File: config.mk
export PLATFORM = asap7
export DESIGN_NAME = alu_pipe
export DESIGN_NICKNAME = d
export VERILOG_FILES = /design/src/rtl/alu_pipe.sv
export SDC_FILE = /design/constraint.sdc
export NUM_CORES = 1
export LEC_CHECK = 0
export BUFFER_PORTS_ARGS = -buffer_cell BUFx4_ASAP7_75t_R
export CORE_UTILIZATION = 58
export CORNER = BC
export DETAILED_ROUTE_END_ITERATION = 8
export GPL_ROUTABILITY_DRIVEN = 0
export PLACE_DENSITY = 0.78
export SLEW_MARGIN = 30
export SYNTH_ARGS = -nofsm -noshare
export SYNTH_HDL_FRONTEND = slang
export SYNTH_SLANG_ARGS = --single-unit
File: constraint.sdc
# times in ps, capacitances in fF
create_clock -name clk -period 1245 [get_ports clk]
set_input_delay 249 -clock clk [delete_from_list [all_inputs] [get_ports clk]]
set_output_delay 249 -clock clk [all_outputs]
set_load 0.5 [all_outputs]
File: src/rtl/alu_pipe.sv
`default_nettype none
// ============================================================================
// Module   : alu_pipe
// Brief    : Registered ALU with valid/ready handshakes and an optional
//            iterative shift-add multiplier (enabled by `define ALU_MUL_EN).
// Revision : 1.0 - initial release
// ============================================================================
module alu_pipe #(
  parameter int WIDTH = 32,
  parameter int SHW   = $clog2(WIDTH)
) (
  input  logic             clk,
  input  logic             rst_n,
  input  logic             in_valid,
  output logic             in_ready,
  input  logic [WIDTH-1:0] a,
  input  logic [WIDTH-1:0] b,
  input  logic [5:0]       opcode,
  input  logic             carry_in,
  output logic             out_valid,
  input  logic             out_ready,
  output logic [WIDTH-1:0] result,
  output logic             zero,
  output logic             sign,
  output logic             carry,
  output logic             overflow,
  output logic             illegal,
  output logic             busy
);

  localparam logic [5:0] c_OP_ADD   = 6'h00;
  localparam logic [5:0] c_OP_ADC   = 6'h01;
  localparam logic [5:0] c_OP_SUB   = 6'h02;
  localparam logic [5:0] c_OP_SBC   = 6'h03;
  localparam logic [5:0] c_OP_INC   = 6'h04;
  localparam logic [5:0] c_OP_DEC   = 6'h05;
  localparam logic [5:0] c_OP_NEG   = 6'h06;
  localparam logic [5:0] c_OP_AND   = 6'h08;
  localparam logic [5:0] c_OP_OR    = 6'h09;
  localparam logic [5:0] c_OP_XOR   = 6'h0A;
  localparam logic [5:0] c_OP_NOT   = 6'h0B;
  localparam logic [5:0] c_OP_LSL   = 6'h0C;
  localparam logic [5:0] c_OP_LSR   = 6'h0D;
  localparam logic [5:0] c_OP_ASR   = 6'h0E;
  localparam logic [5:0] c_OP_ROL   = 6'h0F;
  localparam logic [5:0] c_OP_ROR   = 6'h10;
  localparam logic [5:0] c_OP_CMP   = 6'h11;
  localparam logic [5:0] c_OP_SLT   = 6'h12;
  localparam logic [5:0] c_OP_SLTU  = 6'h13;
  localparam logic [5:0] c_OP_PASSA = 6'h14;
  localparam logic [5:0] c_OP_PASSB = 6'h15;
  localparam logic [5:0] c_OP_NOP   = 6'h3F;
`ifdef ALU_MUL_EN
  localparam logic [5:0] c_OP_MUL   = 6'h18;
  localparam logic [5:0] c_OP_MULH  = 6'h19;
`endif

  localparam logic [WIDTH-1:0] c_ONE = {{(WIDTH-1){1'b0}}, 1'b1};
  localparam logic [SHW:0]     c_W   = (SHW+1)'(WIDTH);

  logic [WIDTH-1:0] w_x, w_y;
  logic             w_ci, w_sub;
  logic [WIDTH:0]   w_sum;
  logic             w_ovf;
  logic [SHW-1:0]   w_sh;
  logic [SHW:0]     w_rsh;
  logic [WIDTH-1:0] w_res;
  logic             w_c, w_v, w_ill, w_mul;
  logic             w_idle, w_busy, w_accept;

  logic [WIDTH-1:0] r_result;
  logic             r_out_valid, r_zero, r_sign, r_carry, r_ovf, r_ill;

  // Shared adder: subtraction forms route through here so borrow lands on bit WIDTH
  always_comb begin
    w_x   = a;
    w_y   = b;
    w_ci  = 1'b0;
    w_sub = 1'b0;
    case (opcode)
      c_OP_ADC:           w_ci = carry_in;
      c_OP_SUB, c_OP_CMP: w_sub = 1'b1;
      c_OP_SBC: begin
        w_sub = 1'b1;
        w_ci  = carry_in;
      end
      c_OP_INC:           w_y = c_ONE;
      c_OP_DEC: begin
        w_sub = 1'b1;
        w_y   = c_ONE;
      end
      c_OP_NEG: begin
        w_sub = 1'b1;
        w_x   = '0;
        w_y   = a;
      end
      default: ;
    endcase
  end

  assign w_sum = w_sub ? ({1'b0, w_x} - {1'b0, w_y} - {{WIDTH{1'b0}}, w_ci})
                       : ({1'b0, w_x} + {1'b0, w_y} + {{WIDTH{1'b0}}, w_ci});
  assign w_ovf = w_sub ? ((w_x[WIDTH-1] != w_y[WIDTH-1]) && (w_sum[WIDTH-1] != w_x[WIDTH-1]))
                       : ((w_x[WIDTH-1] == w_y[WIDTH-1]) && (w_sum[WIDTH-1] != w_x[WIDTH-1]));

  assign w_sh  = b[SHW-1:0];
  assign w_rsh = c_W - {1'b0, w_sh};

  always_comb begin
    w_res = '0;
    w_c   = 1'b0;
    w_v   = 1'b0;
    w_ill = 1'b0;
    w_mul = 1'b0;
    case (opcode)
      c_OP_ADD, c_OP_ADC, c_OP_SUB, c_OP_SBC,
      c_OP_INC, c_OP_DEC, c_OP_NEG: begin
        w_res = w_sum[WIDTH-1:0];
        w_c   = w_sum[WIDTH];
        w_v   = w_ovf;
      end
      c_OP_AND:   w_res = a & b;
      c_OP_OR:    w_res = a | b;
      c_OP_XOR:   w_res = a ^ b;
      c_OP_NOT:   w_res = ~a;
      c_OP_LSL:   w_res = a << w_sh;
      c_OP_LSR:   w_res = a >> w_sh;
      c_OP_ASR:   w_res = $unsigned($signed(a) >>> w_sh);
      // A right shift by WIDTH yields 0, so rotate-by-0 collapses to a
      c_OP_ROL:   w_res = (a << w_sh) | (a >> w_rsh);
      c_OP_ROR:   w_res = (a >> w_sh) | (a << w_rsh);
      c_OP_CMP: begin
        w_c = w_sum[WIDTH];
        w_v = w_ovf;
      end
      c_OP_SLT:   w_res = {{(WIDTH-1){1'b0}}, ($signed(a) < $signed(b))};
      c_OP_SLTU:  w_res = {{(WIDTH-1){1'b0}}, (a < b)};
      c_OP_PASSA: w_res = a;
      c_OP_PASSB: w_res = b;
      c_OP_NOP:   ;
`ifdef ALU_MUL_EN
      c_OP_MUL, c_OP_MULH: w_mul = 1'b1;
`endif
      default:    w_ill = 1'b1;
    endcase
  end

  assign in_ready = w_idle && (!r_out_valid || out_ready);
  assign w_accept = in_valid && in_ready;

`ifdef ALU_MUL_EN
  localparam logic [0:0] c_ST_IDLE = 1'b0;
  localparam logic [0:0] c_ST_MUL  = 1'b1;
  localparam logic [SHW:0] c_CNT_ONE = {{SHW{1'b0}}, 1'b1};

  logic [0:0]         r_state, w_state_nxt;
  logic [SHW:0]       r_cnt;
  logic [2*WIDTH-1:0] r_acc;
  logic [WIDTH-1:0]   r_mcand;
  logic               r_mulh;
  logic [WIDTH:0]     w_hi_sum;
  logic               w_mul_done;
  logic [WIDTH-1:0]   w_mul_res;
  logic               w_mul_c;

  always_ff @(posedge clk or negedge rst_n) begin
    if (!rst_n) r_state <= c_ST_IDLE;
    else        r_state <= w_state_nxt;
  end

  always_comb begin
    w_state_nxt = r_state;
    case (r_state)
      c_ST_IDLE: if (w_accept && w_mul) w_state_nxt = c_ST_MUL;
      c_ST_MUL:  if (w_mul_done)        w_state_nxt = c_ST_IDLE;
      default:                          w_state_nxt = c_ST_IDLE;
    endcase
  end

  always_comb begin
    w_idle = (r_state == c_ST_IDLE);
    w_busy = (r_state == c_ST_MUL);
  end

  // Accumulator starts as {0, b}; each step conditionally adds a to the high half and shifts right
  assign w_hi_sum   = {1'b0, r_acc[2*WIDTH-1:WIDTH]} +
                      (r_acc[0] ? {1'b0, r_mcand} : {(WIDTH+1){1'b0}});
  assign w_mul_done = (r_state == c_ST_MUL) && (r_cnt == c_W);
  assign w_mul_res  = r_mulh ? r_acc[2*WIDTH-1:WIDTH] : r_acc[WIDTH-1:0];
  assign w_mul_c    = !r_mulh && (r_acc[2*WIDTH-1:WIDTH] != '0);

  always_ff @(posedge clk or negedge rst_n) begin
    if (!rst_n) begin
      r_acc   <= '0;
      r_mcand <= '0;
      r_mulh  <= 1'b0;
      r_cnt   <= '0;
    end else if (w_accept && w_mul) begin
      r_acc   <= {{WIDTH{1'b0}}, b};
      r_mcand <= a;
      r_mulh  <= (opcode == c_OP_MULH);
      r_cnt   <= '0;
    end else if ((r_state == c_ST_MUL) && !w_mul_done) begin
      r_acc   <= {w_hi_sum, r_acc[WIDTH-1:1]};
      r_cnt   <= r_cnt + c_CNT_ONE;
    end
  end
`else
  assign w_idle = 1'b1;
  assign w_busy = 1'b0;
`endif

  always_ff @(posedge clk or negedge rst_n) begin
    if (!rst_n) begin
      r_out_valid <= 1'b0;
      r_result    <= '0;
      r_zero      <= 1'b0;
      r_sign      <= 1'b0;
      r_carry     <= 1'b0;
      r_ovf       <= 1'b0;
      r_ill       <= 1'b0;
    end else if (w_accept && !w_mul) begin
      r_out_valid <= 1'b1;
      r_result    <= w_res;
      r_zero      <= (w_res == '0);
      r_sign      <= w_res[WIDTH-1];
      r_carry     <= w_c;
      r_ovf       <= w_v;
      r_ill       <= w_ill;
`ifdef ALU_MUL_EN
    end else if (w_mul_done) begin
      r_out_valid <= 1'b1;
      r_result    <= w_mul_res;
      r_zero      <= (w_mul_res == '0);
      r_sign      <= w_mul_res[WIDTH-1];
      r_carry     <= w_mul_c;
      r_ovf       <= 1'b0;
      r_ill       <= 1'b0;
`endif
    end else if (out_ready) begin
      r_out_valid <= 1'b0;
    end
  end

  assign out_valid = r_out_valid;
  assign result    = r_result;
  assign zero      = r_zero;
  assign sign      = r_sign;
  assign carry     = r_carry;
  assign overflow  = r_ovf;
  assign illegal   = r_ill;
  assign busy      = w_busy;

endmodule
`default_nettype wire

==> qor.yml, run 1 <==
drv_slew: 0
worstSetupPathType: "in -> reg"
dp_slack_ps: 339
register_area_um2: 14.0
synthesis.area_um2: 291
grt_pass1_wl_um: 15000
critPathMaxStageDelay_ps: 88
critPathRequiredTime_ps: 1268
syn_to_final_growth_pct: -0.366
drtPass1Iterations: 5
cts_max_level: 2
synth_top_cell_area_share_pct: 9.30
critPathLaunchType: "primary input"
synthTopCellsByArea: "OA211x2 (9.3%), AO21x1 (9.2%), OA21x2 (9.2%)"
cap_violations: 0
reg2reg_depth: 12
clk_latency_ps: 37
cts_tree: "built"
cellPowerDensity_nw_per_um2: 1810
num_rows: 82
grt_usage_pct: 20.5
cts_resized: 0
finalCritPeriodShare_pct: 71.3
synth_top_cell_by_area: "OA211x2"
vias_per_cell: 10.9
crit_arrival_ps: 911
ys_seq_area_share_pct: 4.82
p_seq_share_pct: 9.5
n_fill_cell: 2674
fin_tns_setup_ps: 0
vias: 30800
async_flop_share_pct: 100
cts_root_buffer: "BUFx8"
r2r_end: "zero$_DFFE_PN0P_"
p_int_uw: 275
utilization_pct: 58.6
cp_max_fo: 31
synth_ff_type: "DFFASRHQNx1"
worst_slew_pin_slew_ps: 249
start_util_pct: 58.8
drc: 0
grt_overflow_total: 0
floorplan.die_area_um2: 595
timing.fmax_mhz: 1130
setup_viol: 0
ios: 115
min_to: "result[29]$_DFFE_PN0P_"
fin_skew_ps: 2.59
clk_path_buf_depth: 2
crit_top_cell: "AO21x1"
reg2reg_slack_ps: 855
wirelength_um: 10700
ant_nets: 0
m3_length_um: 4610
switchingPower_uw: 249
antenna_cells: 0
cts_buffers: 5
irDropWorstVdd_v: 0.00105
period_minus_slack_ps: 888
critPathCaptureType: "register"
maxSlewHeadroom_pct: 22.1
drtIter0Drc: 1354
routedWlPerCell_um: 3.77
hold_class: "reg -> reg"
clkPwrFrac_pct: 7.1
comb_power_share_pct: 83.4
power_leakage_uw: 0.193
hold_viol: 0
wirelength_m2_um: 2760
ys_warn_count: 1
drive_gt1_share_pct: 43.9
core_um2: 495
fin_nets: 2745
cts_setup_buffers: 0
crit_path_cell_trace: "BUFx4 -> INVx1 -> OR5x1 -> AND2x2 -> AO21x1 -> AO21x1 -> FAx1 -> INVx1 -> OA211x2 -> AO32x1 -> OA211x2 -> AO32x1 -> AO221x1 -> AO211x2 -> AO221x1 -> AO21x1 -> AO21x1 -> AO32x1 -> AND2x2 -> FAx1 -> AND2x2 -> AO21x1 -> XNOR2x2 -> AO32x1"
crit_slowest_cell: "OR5x1"
portBuffers: 113
grt_pass1_vias: 25200
yosys_register_bits: 37
grt_max_degree: 119
chipHeight_um: 24.4
power.share.switching_pct: 47.5
syn-mean-instance-area_um2: 0.105
hold_buffers: 0
fin_hold_ws_ps: 39.7
status: "completed"
synthCells: 2778
dp_hpwl_um: 8240
grt_setup_unrepaired: "false"
m4_length_um: 2430
path_clk_slew_ps: 12
multi_input_area_um2: 249
min_path_cells: 1
r2r_start: "out_valid$_DFFE_PN0P_"
fin_ws_ps: 357
synth.distinct_cells: 55
worstHoldStart: "result[29]$_DFFE_PN0P_"
clock_sinks: 37
die_w_um: 24.4
cells by family after synthesis:
logic type	synth area share [%]
buffers and inverters	9.55
and+or+nand+nor	30.5
DFF	4.82
adders and majority gates	3.15
AOI/OAI and AO/OA	46.8
xor gates and xnor gates	5.25
other	0.0301
layout make-up:
| class | count | area share, % |
|---|---|---|
| Multi-Input combinational cell | 2318 | 85.9 |
| Sequential cell | 37 | 4.84 |
| Timing Repair Buffer | 125 | 4.50 |
| Inverter | 140 | 2.12 |
| Tap cell | 164 | 1.65 |
| Tie cell | 38 | 0.573 |
| Clock buffer | 5 | 0.302 |
| Clock inverter | 3 | 0.0855 |
flip-flops by register name, summed over array words and instances, names as in the netlist:
signal     count
carry          1
illegal        1
out_valid      1
overflow       1
result        32
zero           1
routing by layer:
layer,up-vias,GRT usage [%],share of wire (%)
M1,10100,-,-
M6,6,1.59,1.3
M7,-,0.293,0.16
M4,752,11.4,23
M5,89,6.81,6.6
M2,15500,42.7,26
M3,4407,38.6,43
Yosys cell counts, drive strengths merged (62+ instances only):
cell type  count
OR2           92
INV          140
BUF          281
AND2         222
AO21         308
OA211        232
NAND2        211
AND3          73
OA21         261
AO32          62
NOR2          77
MAJ           62
OR3          158
AOI21         71
XNOR2         69
cell usage in the layout, fill, tap and decap left out, drive strengths merged, types with 69 or more instances in the layout:
| master | Yosys | final |
|---|---|---|
| AND2 | 222 | 222 |
| AND3 | 73 | 73 |
| AO21 | 308 | 308 |
| AOI21 | 71 | 71 |
| BUF | 281 | 130 |
| INV | 140 | 143 |
| NAND2 | 211 | 211 |
| NOR2 | 77 | 77 |
| OA21 | 261 | 261 |
| OA211 | 232 | 232 |
| OR2 | 92 | 92 |
| OR3 | 158 | 158 |
| XNOR2 | 69 | 69 |
through the flow:
step                      total power [uW]  std cells  cell area, um2
final                                  524       2830             290
after global routing                   532       2830             290
after CTS                              512       2828             289
after global placement                 471       2820             288
after detailed placement               475       2820             288
after floorplan                        412       2814             293
power by group through the flow:
| stage | registers, uW | clock network (uW) | logic (uW) |
|---|---|---|---|
| floorplan | 50.3 | 0 | 362 |
| global placement | 50.6 | 0 | 420 |
| detailed placement | 50.7 | 0 | 424 |
| CTS | 49.9 | 37.6 | 425 |
| global route | 50.1 | 38.7 | 443 |
| finish | 49.8 | 37.2 | 437 |
critical path, delay by kind of cell:
family          cells  cell delay (ps)
xor+xnor            1               22
simple gates        4              158
buf+inv             3              101
fa+ha+maj           2               47
compound gates     14              321
worst max path at each step:
stage | from | endpoint | cells after the start
after floorplan | b[0] | overflow$_DFFE_PN0P_ | 26
after global placement | opcode[2] | overflow$_DFFE_PN0P_ | 24
after detailed placement | opcode[2] | overflow$_DFFE_PN0P_ | 24
after CTS | opcode[2] | overflow$_DFFE_PN0P_ | 24
after global routing | opcode[2] | overflow$_DFFE_PN0P_ | 24
final | opcode[2] | overflow$_DFFE_PN0P_ | 24
(Power assumes the default switching activity.)
==> run 2, diff against run 1 <==
--- a/config.mk
+++ b/config.mk
@@ -5,12 +5,13 @@
 export SDC_FILE = /design/constraint.sdc
 export NUM_CORES = 1
 export LEC_CHECK = 0
+export ABC_AREA = 1
 export BUFFER_PORTS_ARGS = -buffer_cell BUFx4_ASAP7_75t_R
 export CORE_UTILIZATION = 58
 export CORNER = BC
 export DETAILED_ROUTE_END_ITERATION = 8
 export GPL_ROUTABILITY_DRIVEN = 0
-export PLACE_DENSITY = 0.78
+export PLACE_DENSITY = 0.81
 export SLEW_MARGIN = 30
 export SYNTH_ARGS = -nofsm -noshare
 export SYNTH_HDL_FRONTEND = slang
==> constraint.sdc (replaced) <==
# times in ps, capacitances in fF
create_clock -name clk -period 740 [get_ports clk]
set_input_delay 148 -clock clk [delete_from_list [all_inputs] [get_ports clk]]
set_output_delay 148 -clock clk [all_outputs]
set_load 0.5 [all_outputs]
==> run 2 against run 1 <==
Count of clock-buffer cells in the layout rose by 1. Design area increased by 6.3%. Sequential share of layout area shrank 0.28 points. Highest routed layer unchanged. Core utilization is 2.0 points higher. Register-to-register slack lost 430 ps. Via count down 7.7%. Clock skew fell by 0.70 ps. Flip-flop and latch count stayed put. Synthesized area is 3.0% higher. First-iteration DRC count fell by 40%. Combinational power grew 76%.
==> qor.yml, run 2 <==
synthTopCellsByArea: "NAND2x1 (14%), NOR2x1 (12%), OAI21x1 (12%)"
cts_max_level: 2
cts_setup_buffers: 0
synthCells: 3092
drv_slew: 0
core_um2: 508
num_rows: 83
syn-mean-instance-area_um2: 0.0969
hold_class: "reg -> reg"
yosys_register_bits: 37
finalCritPeriodShare_pct: 80.6
ios: 115
utilization_pct: 60.6
start_util_pct: 59.0
drive_gt1_share_pct: 21.0
r2r_end: "zero$_DFFE_PN0P_"
drc: 0
power.share.switching_pct: 57.2
vias_per_cell: 8.69
n_fill_cell: 2870
fin_hold_ws_ps: 40.1
synth-simple-area-share_pct: 42.0
worst_slew_pin_slew_ps: 209
cellPowerDensity_nw_per_um2: 2940
synth-compound-area-share_pct: 39.4
synth_ff_type: "DFFASRHQNx1"
setup_viol: 0
r2r_start: "out_valid$_DFFE_PN0P_"
die_w_um: 24.7
worstHoldStart: "carry$_DFFE_PN0P_"
fin_nets: 3186
synthAdderAreaFrac_pct: 0.516
synth.distinct_cells: 46
syn_to_final_growth_pct: 2.77
grt_max_degree: 61
clk_path_buf_depth: 2
clkPwrFrac_pct: 7.4
chipHeight_um: 24.7
ys_warn_count: 1
status: "completed"
reg2reg_depth: 18
comb_power_share_pct: 85.0
clk_latency_ps: 37
m3_length_um: 4550
cts_root_buffer: "BUFx8"
grt_overflow_total: 0
p_int_uw: 388
most-common-layout-cells: "NAND2x1 (493), NOR2x1 (428), INVx1 (365), AO21x1 (301), OAI21x1 (301)"
period_minus_slack_ps: 597
top_layer: "M7"
cap_violations: 0
synth.most_common_cell: "NAND2x1"
synth_top_cell_area_share_pct: 14.4
irDropWorstVdd_v: 0.00132
m4_length_um: 1740
ant_nets: 0
grt_pass1_wl_um: 14100
cp_max_fo: 48
critPathRequiredTime_ps: 764
cts_resized: 0
synthTopCellsByCount: "NAND2x1 (494), NOR2x1 (428), INVx1 (369)"
cts_tree: "built"
timing.fmax_mhz: 1680
fin_tns_setup_ps: 0
wirelength_m2_um: 2740
power_leakage_uw: 0.199
min_to: "carry$_DFFE_PN0P_"
path_clk_slew_ps: 14
fin_area_um2: 308
wirelength_um: 9710
vias: 28400
final_common_cell: "NAND2x1"
ys_seq_area_share_pct: 4.68
synthesis.area_um2: 300
critPathCaptureType: "register"
crit_arrival_ps: 620
reg2reg_slack_ps: 422
p_seq_share_pct: 7.6
synth_comb_area_leader: "simple AND/OR/NAND/NOR gates"
maxSlewHeadroom_pct: 34.8
dp_hpwl_um: 8220
drtIter0Drc: 817
hold_viol: 0
min_path_cells: 1
cts_buffers: 5
grt_usage_pct: 18.5
async_flop_share_pct: 100
switchingPower_uw: 519
grt_pass1_vias: 24700
worstSetupPathType: "in -> reg"
fin_skew_ps: 1.89
synth-xor-area-share_pct: 3.12
placed_cell_area_um2: 307
portBuffers: 113
routedWlPerCell_um: 2.97
largest_reg_flops: 32
drtPass1Iterations: 4
hold_buffers: 0
critPathLaunchType: "primary input"
synth_top_cell_by_area: "NAND2x1"
antenna_cells: 0
floorplan.die_area_um2: 612
clock_sinks: 37
grt_setup_unrepaired: "false"
## run 2: layout make-up
type,instances,area [um2],area share [%]
well taps,166,4.84,1.57
clock buffers,6,1.05,0.341
inverters,388,17.3,5.62
multi-input cells,2499,255,82.8
flip-flops and latches,37,14.0,4.55
tie cells,38,1.66,0.540
clock inverters,2,0.160,0.0521
repair buffers,137,13.9,4.52
## run 2: power by group through the flow
stage,logic (uW),registers [uW],clock network (uW)
6_report,771,69.0,66.9
5_1_grt,791,69.5,69.3
4_1_cts,757,69.1,66.7
3_5_place_dp,756,70.3,0
3_3_place_gp,746,70.2,0
2_1_floorplan,642,69.5,0
## run 2: layer usage
layer | global-route usage [%] | vias up
M6 | 0 | 8
M3 | 37.5 | 3031
M1 | - | 10200
M4 | 7.11 | 525
M5 | 7.00 | 35
M2 | 38.7 | 14700
M7 | 0 | -
## run 2: kinds of logic (layout without fill, tap and decap cells)
group,after synthesis,in the layout
other cells,2,38
flops,37,37
fa+ha+maj,9,9
simple gates,1356,1356
compound gates,1076,1076
buf+inv,554,533
xor+xnor,58,58
## run 2: worst max path at each step
stage	startpoint	to	slack, ps
final	opcode[5]	zero$_DFFE_PN0P_	143
after global placement	opcode[5]	zero$_DFFE_PN0P_	121
after floorplan	opcode[1]	zero$_DFFE_PN0P_	157
after CTS	opcode[5]	zero$_DFFE_PN0P_	153
after detailed placement	opcode[5]	zero$_DFFE_PN0P_	115
after global routing	opcode[5]	zero$_DFFE_PN0P_	129
## run 2: worst max-delay path, cell delays in order
cell and delay, ps:
BUFx4 17, INVx1 11, NAND2x2 13, AOI211x1 15, BUFx3 49, NOR2x1 42
INVx2 14, NAND2x1 36, NOR2x1 17, AOI21x1 25, NOR3x1 23, OAI21x1 23
OAI21x1 16, AO221x1 31, FAx1 29, AND3x1 23, AOI21x1 10, AOI21x1 18
NAND2x1 10, NOR2x1 9, NAND2x1 8, OAI21x1 10
## run 2: metrics by stage
stage | setup slack [ps] | cells | power [uW]
2_1_floorplan | 157 | 3128 | 711
3_3_place_gp | 121 | 3265 | 816
3_5_place_dp | 115 | 3265 | 826
4_1_cts | 153 | 3273 | 892
5_1_grt | 129 | 3273 | 930
6_report | 143 | 3273 | 907
==> run 3, diff against run 2 <==
==> constraint.sdc (replaced) <==
# times in ps, capacitances in fF
create_clock -name clk -period 475 [get_ports clk]
set_input_delay 95 -clock clk [delete_from_list [all_inputs] [get_ports clk]]
set_output_delay 95 -clock clk [all_outputs]
set_load 0.5 [all_outputs]
==> run 3 against run 2 <==
Design area rose by 11%. Register-to-register slack worse by 220 ps. Critical path depth increased by 3. Core utilization grew 6.9 points. Sequential power is 57% higher. Flip-flop and latch count unchanged. Power up 74%. Routed wire length increased by 7.0%. Critical endpoint unchanged. Highest routed layer unchanged.
==> qor.yml, run 3 (synthesis results as in run 2) <==
worstSetupPathType: "in -> reg"
cellPowerDensity_nw_per_um2: 4600
ios: 115
vias: 30500
busiest_layer: "M3"
floorplan.die_area_um2: 612
num_rows: 83
crit_arrival_ps: 476
critPathLaunchType: "primary input"
hold_class: "reg -> reg"
start_util_pct: 59.0
fin_skew_ps: 2.03
portBuffers: 113
status: "completed"
irDropWorstVdd_v: 0.00207
die_w_um: 24.7
critPathCaptureType: "register"
clk_path_buf_depth: 2
worst_slew_pin_slew_ps: 181
setup_viol: 0
clock_sinks: 37
critPathRequiredTime_ps: 498
hold_buffers: 0
ant_nets: 0
cts_tree: "built"
use_m3_pct: 40.8
cap_violations: 0
cts_buffers: 5
final_common_cell: "NAND2x1"
cts_resized: 0
fin_nets: 3557
use_m2_pct: 38.4
maxSlewHeadroom_pct: 43.3
p_total_uw: 1580
grt_setup_unrepaired: "false"
fin_hold_ws_ps: 40.2
dp_hpwl_um: 9020
power_leakage_uw: 0.233
cts_setup_buffers: 0
grt_max_degree: 60
grtUsagem4_pct: 7.76
drive_gt1_share_pct: 29.6
antenna_cells: 0
finalCritPeriodShare_pct: 95.5
reg2reg_slack_ps: 200
cts_root_buffer: "BUFx8"
grt_pass1_vias: 27400
wirelength_um: 10400
path_clk_slew_ps: 12
fin_tns_setup_ps: 0
cts_max_level: 2
most-common-layout-cells: "NAND2x1 (492), NOR2x1 (426), INVx1 (363), BUFx3 (356)"
grt_overflow_total: 0
period_minus_slack_ps: 454
drv_slew: 0
clk_latency_ps: 37
syn_to_final_growth_pct: 14.4
routedWlPerCell_um: 2.85
grt_pass1_wl_um: 15100
grt_usage_pct: 19.9
hold_viol: 0
largest_reg_flops: 32
drtIter0Drc: 828
vias_per_cell: 8.36
drtPass1Iterations: 4
chipHeight_um: 24.7
cp_max_fo: 7
timing.fmax_mhz: 2200
drc: 0
core_um2: 508
## run 3: cell types whose count changed in the layout (fill, tap and decap cells not counted), sizes merged
cell | previous run | this run
BUF | 143 | 514
## run 3: report_power, final
group | leakage, uW | switching [uW] | internal (uW)
clock | 0.00109 | 43.2 | 63.8
sequential | 0.00392 | 7.83 | 100
combinational | 0.228 | 800 | 561
## run 3: per-layer routing
metal,wire length [um],vias up
M1,-,10900
M2,2750,15500
M3,4920,3309
M4,1800,665
M5,822,41
M6,23,24
M7,76,-
## run 3: area by class of cell
class,count,area (um2)
multi-input combinational,2499,255
sequential,37,14.0
fill,2558,165
clock inverter,2,0.146
clock buffer,6,1.11
inverter,388,17.5
timing repair buffer,508,48.4
tie,38,1.66
tap,166,4.84
## run 3: per-stage QoR
step,setup WS [ps],instance area [um2],instances,utilization (%)
floorplan,-29.2,302,3128,-
global placement,-1.09,342,3636,67.2
detailed placement,-7.35,342,3636,67.2
CTS,30.2,343,3644,67.5
global route,14.3,343,3644,67.5
finish,21.5,343,3644,67.5
## run 3: path summary, 6_finish.rpt
kind / start / end / depth (start not counted)
worst max-delay path: opcode[5] / zero$_DFFE_PN0P_ / 25
worst min-delay path: result[1]$_DFFE_PN0P_ / result[1]$_DFFE_PN0P_ / 1
worst max register to register: out_valid$_DFFE_PN0P_ / zero$_DFFE_PN0P_ / 18
min in group asynchronous: rst_n / result[18]$_DFFE_PN0P_ / 1
worst min register to register: result[1]$_DFFE_PN0P_ / result[1]$_DFFE_PN0P_ / 1
max in group asynchronous: rst_n / illegal$_DFFE_PN0P_ / 1
## run 3: worst max-delay path, cell delays in order
cell,delay (ps)
BUFx4,18
INVx1,13
NAND2x2,8
AOI211x1,24
BUFx6f,22
BUFx3,21
OAI21x1,13
NAND2x1,19
INVx1,19
NOR2x1,17
INVx1,9
NAND2x1,16
NOR2x1,12
NAND2x1,16
INVx1,14
NAND2x1,13
OR2x2,17
NOR2x1,11
NOR2x1,13
AOI21x1,9
AOI21x1,18
OAI21x1,15
NOR2x1,12
NAND3x1,10
OAI21x1,10
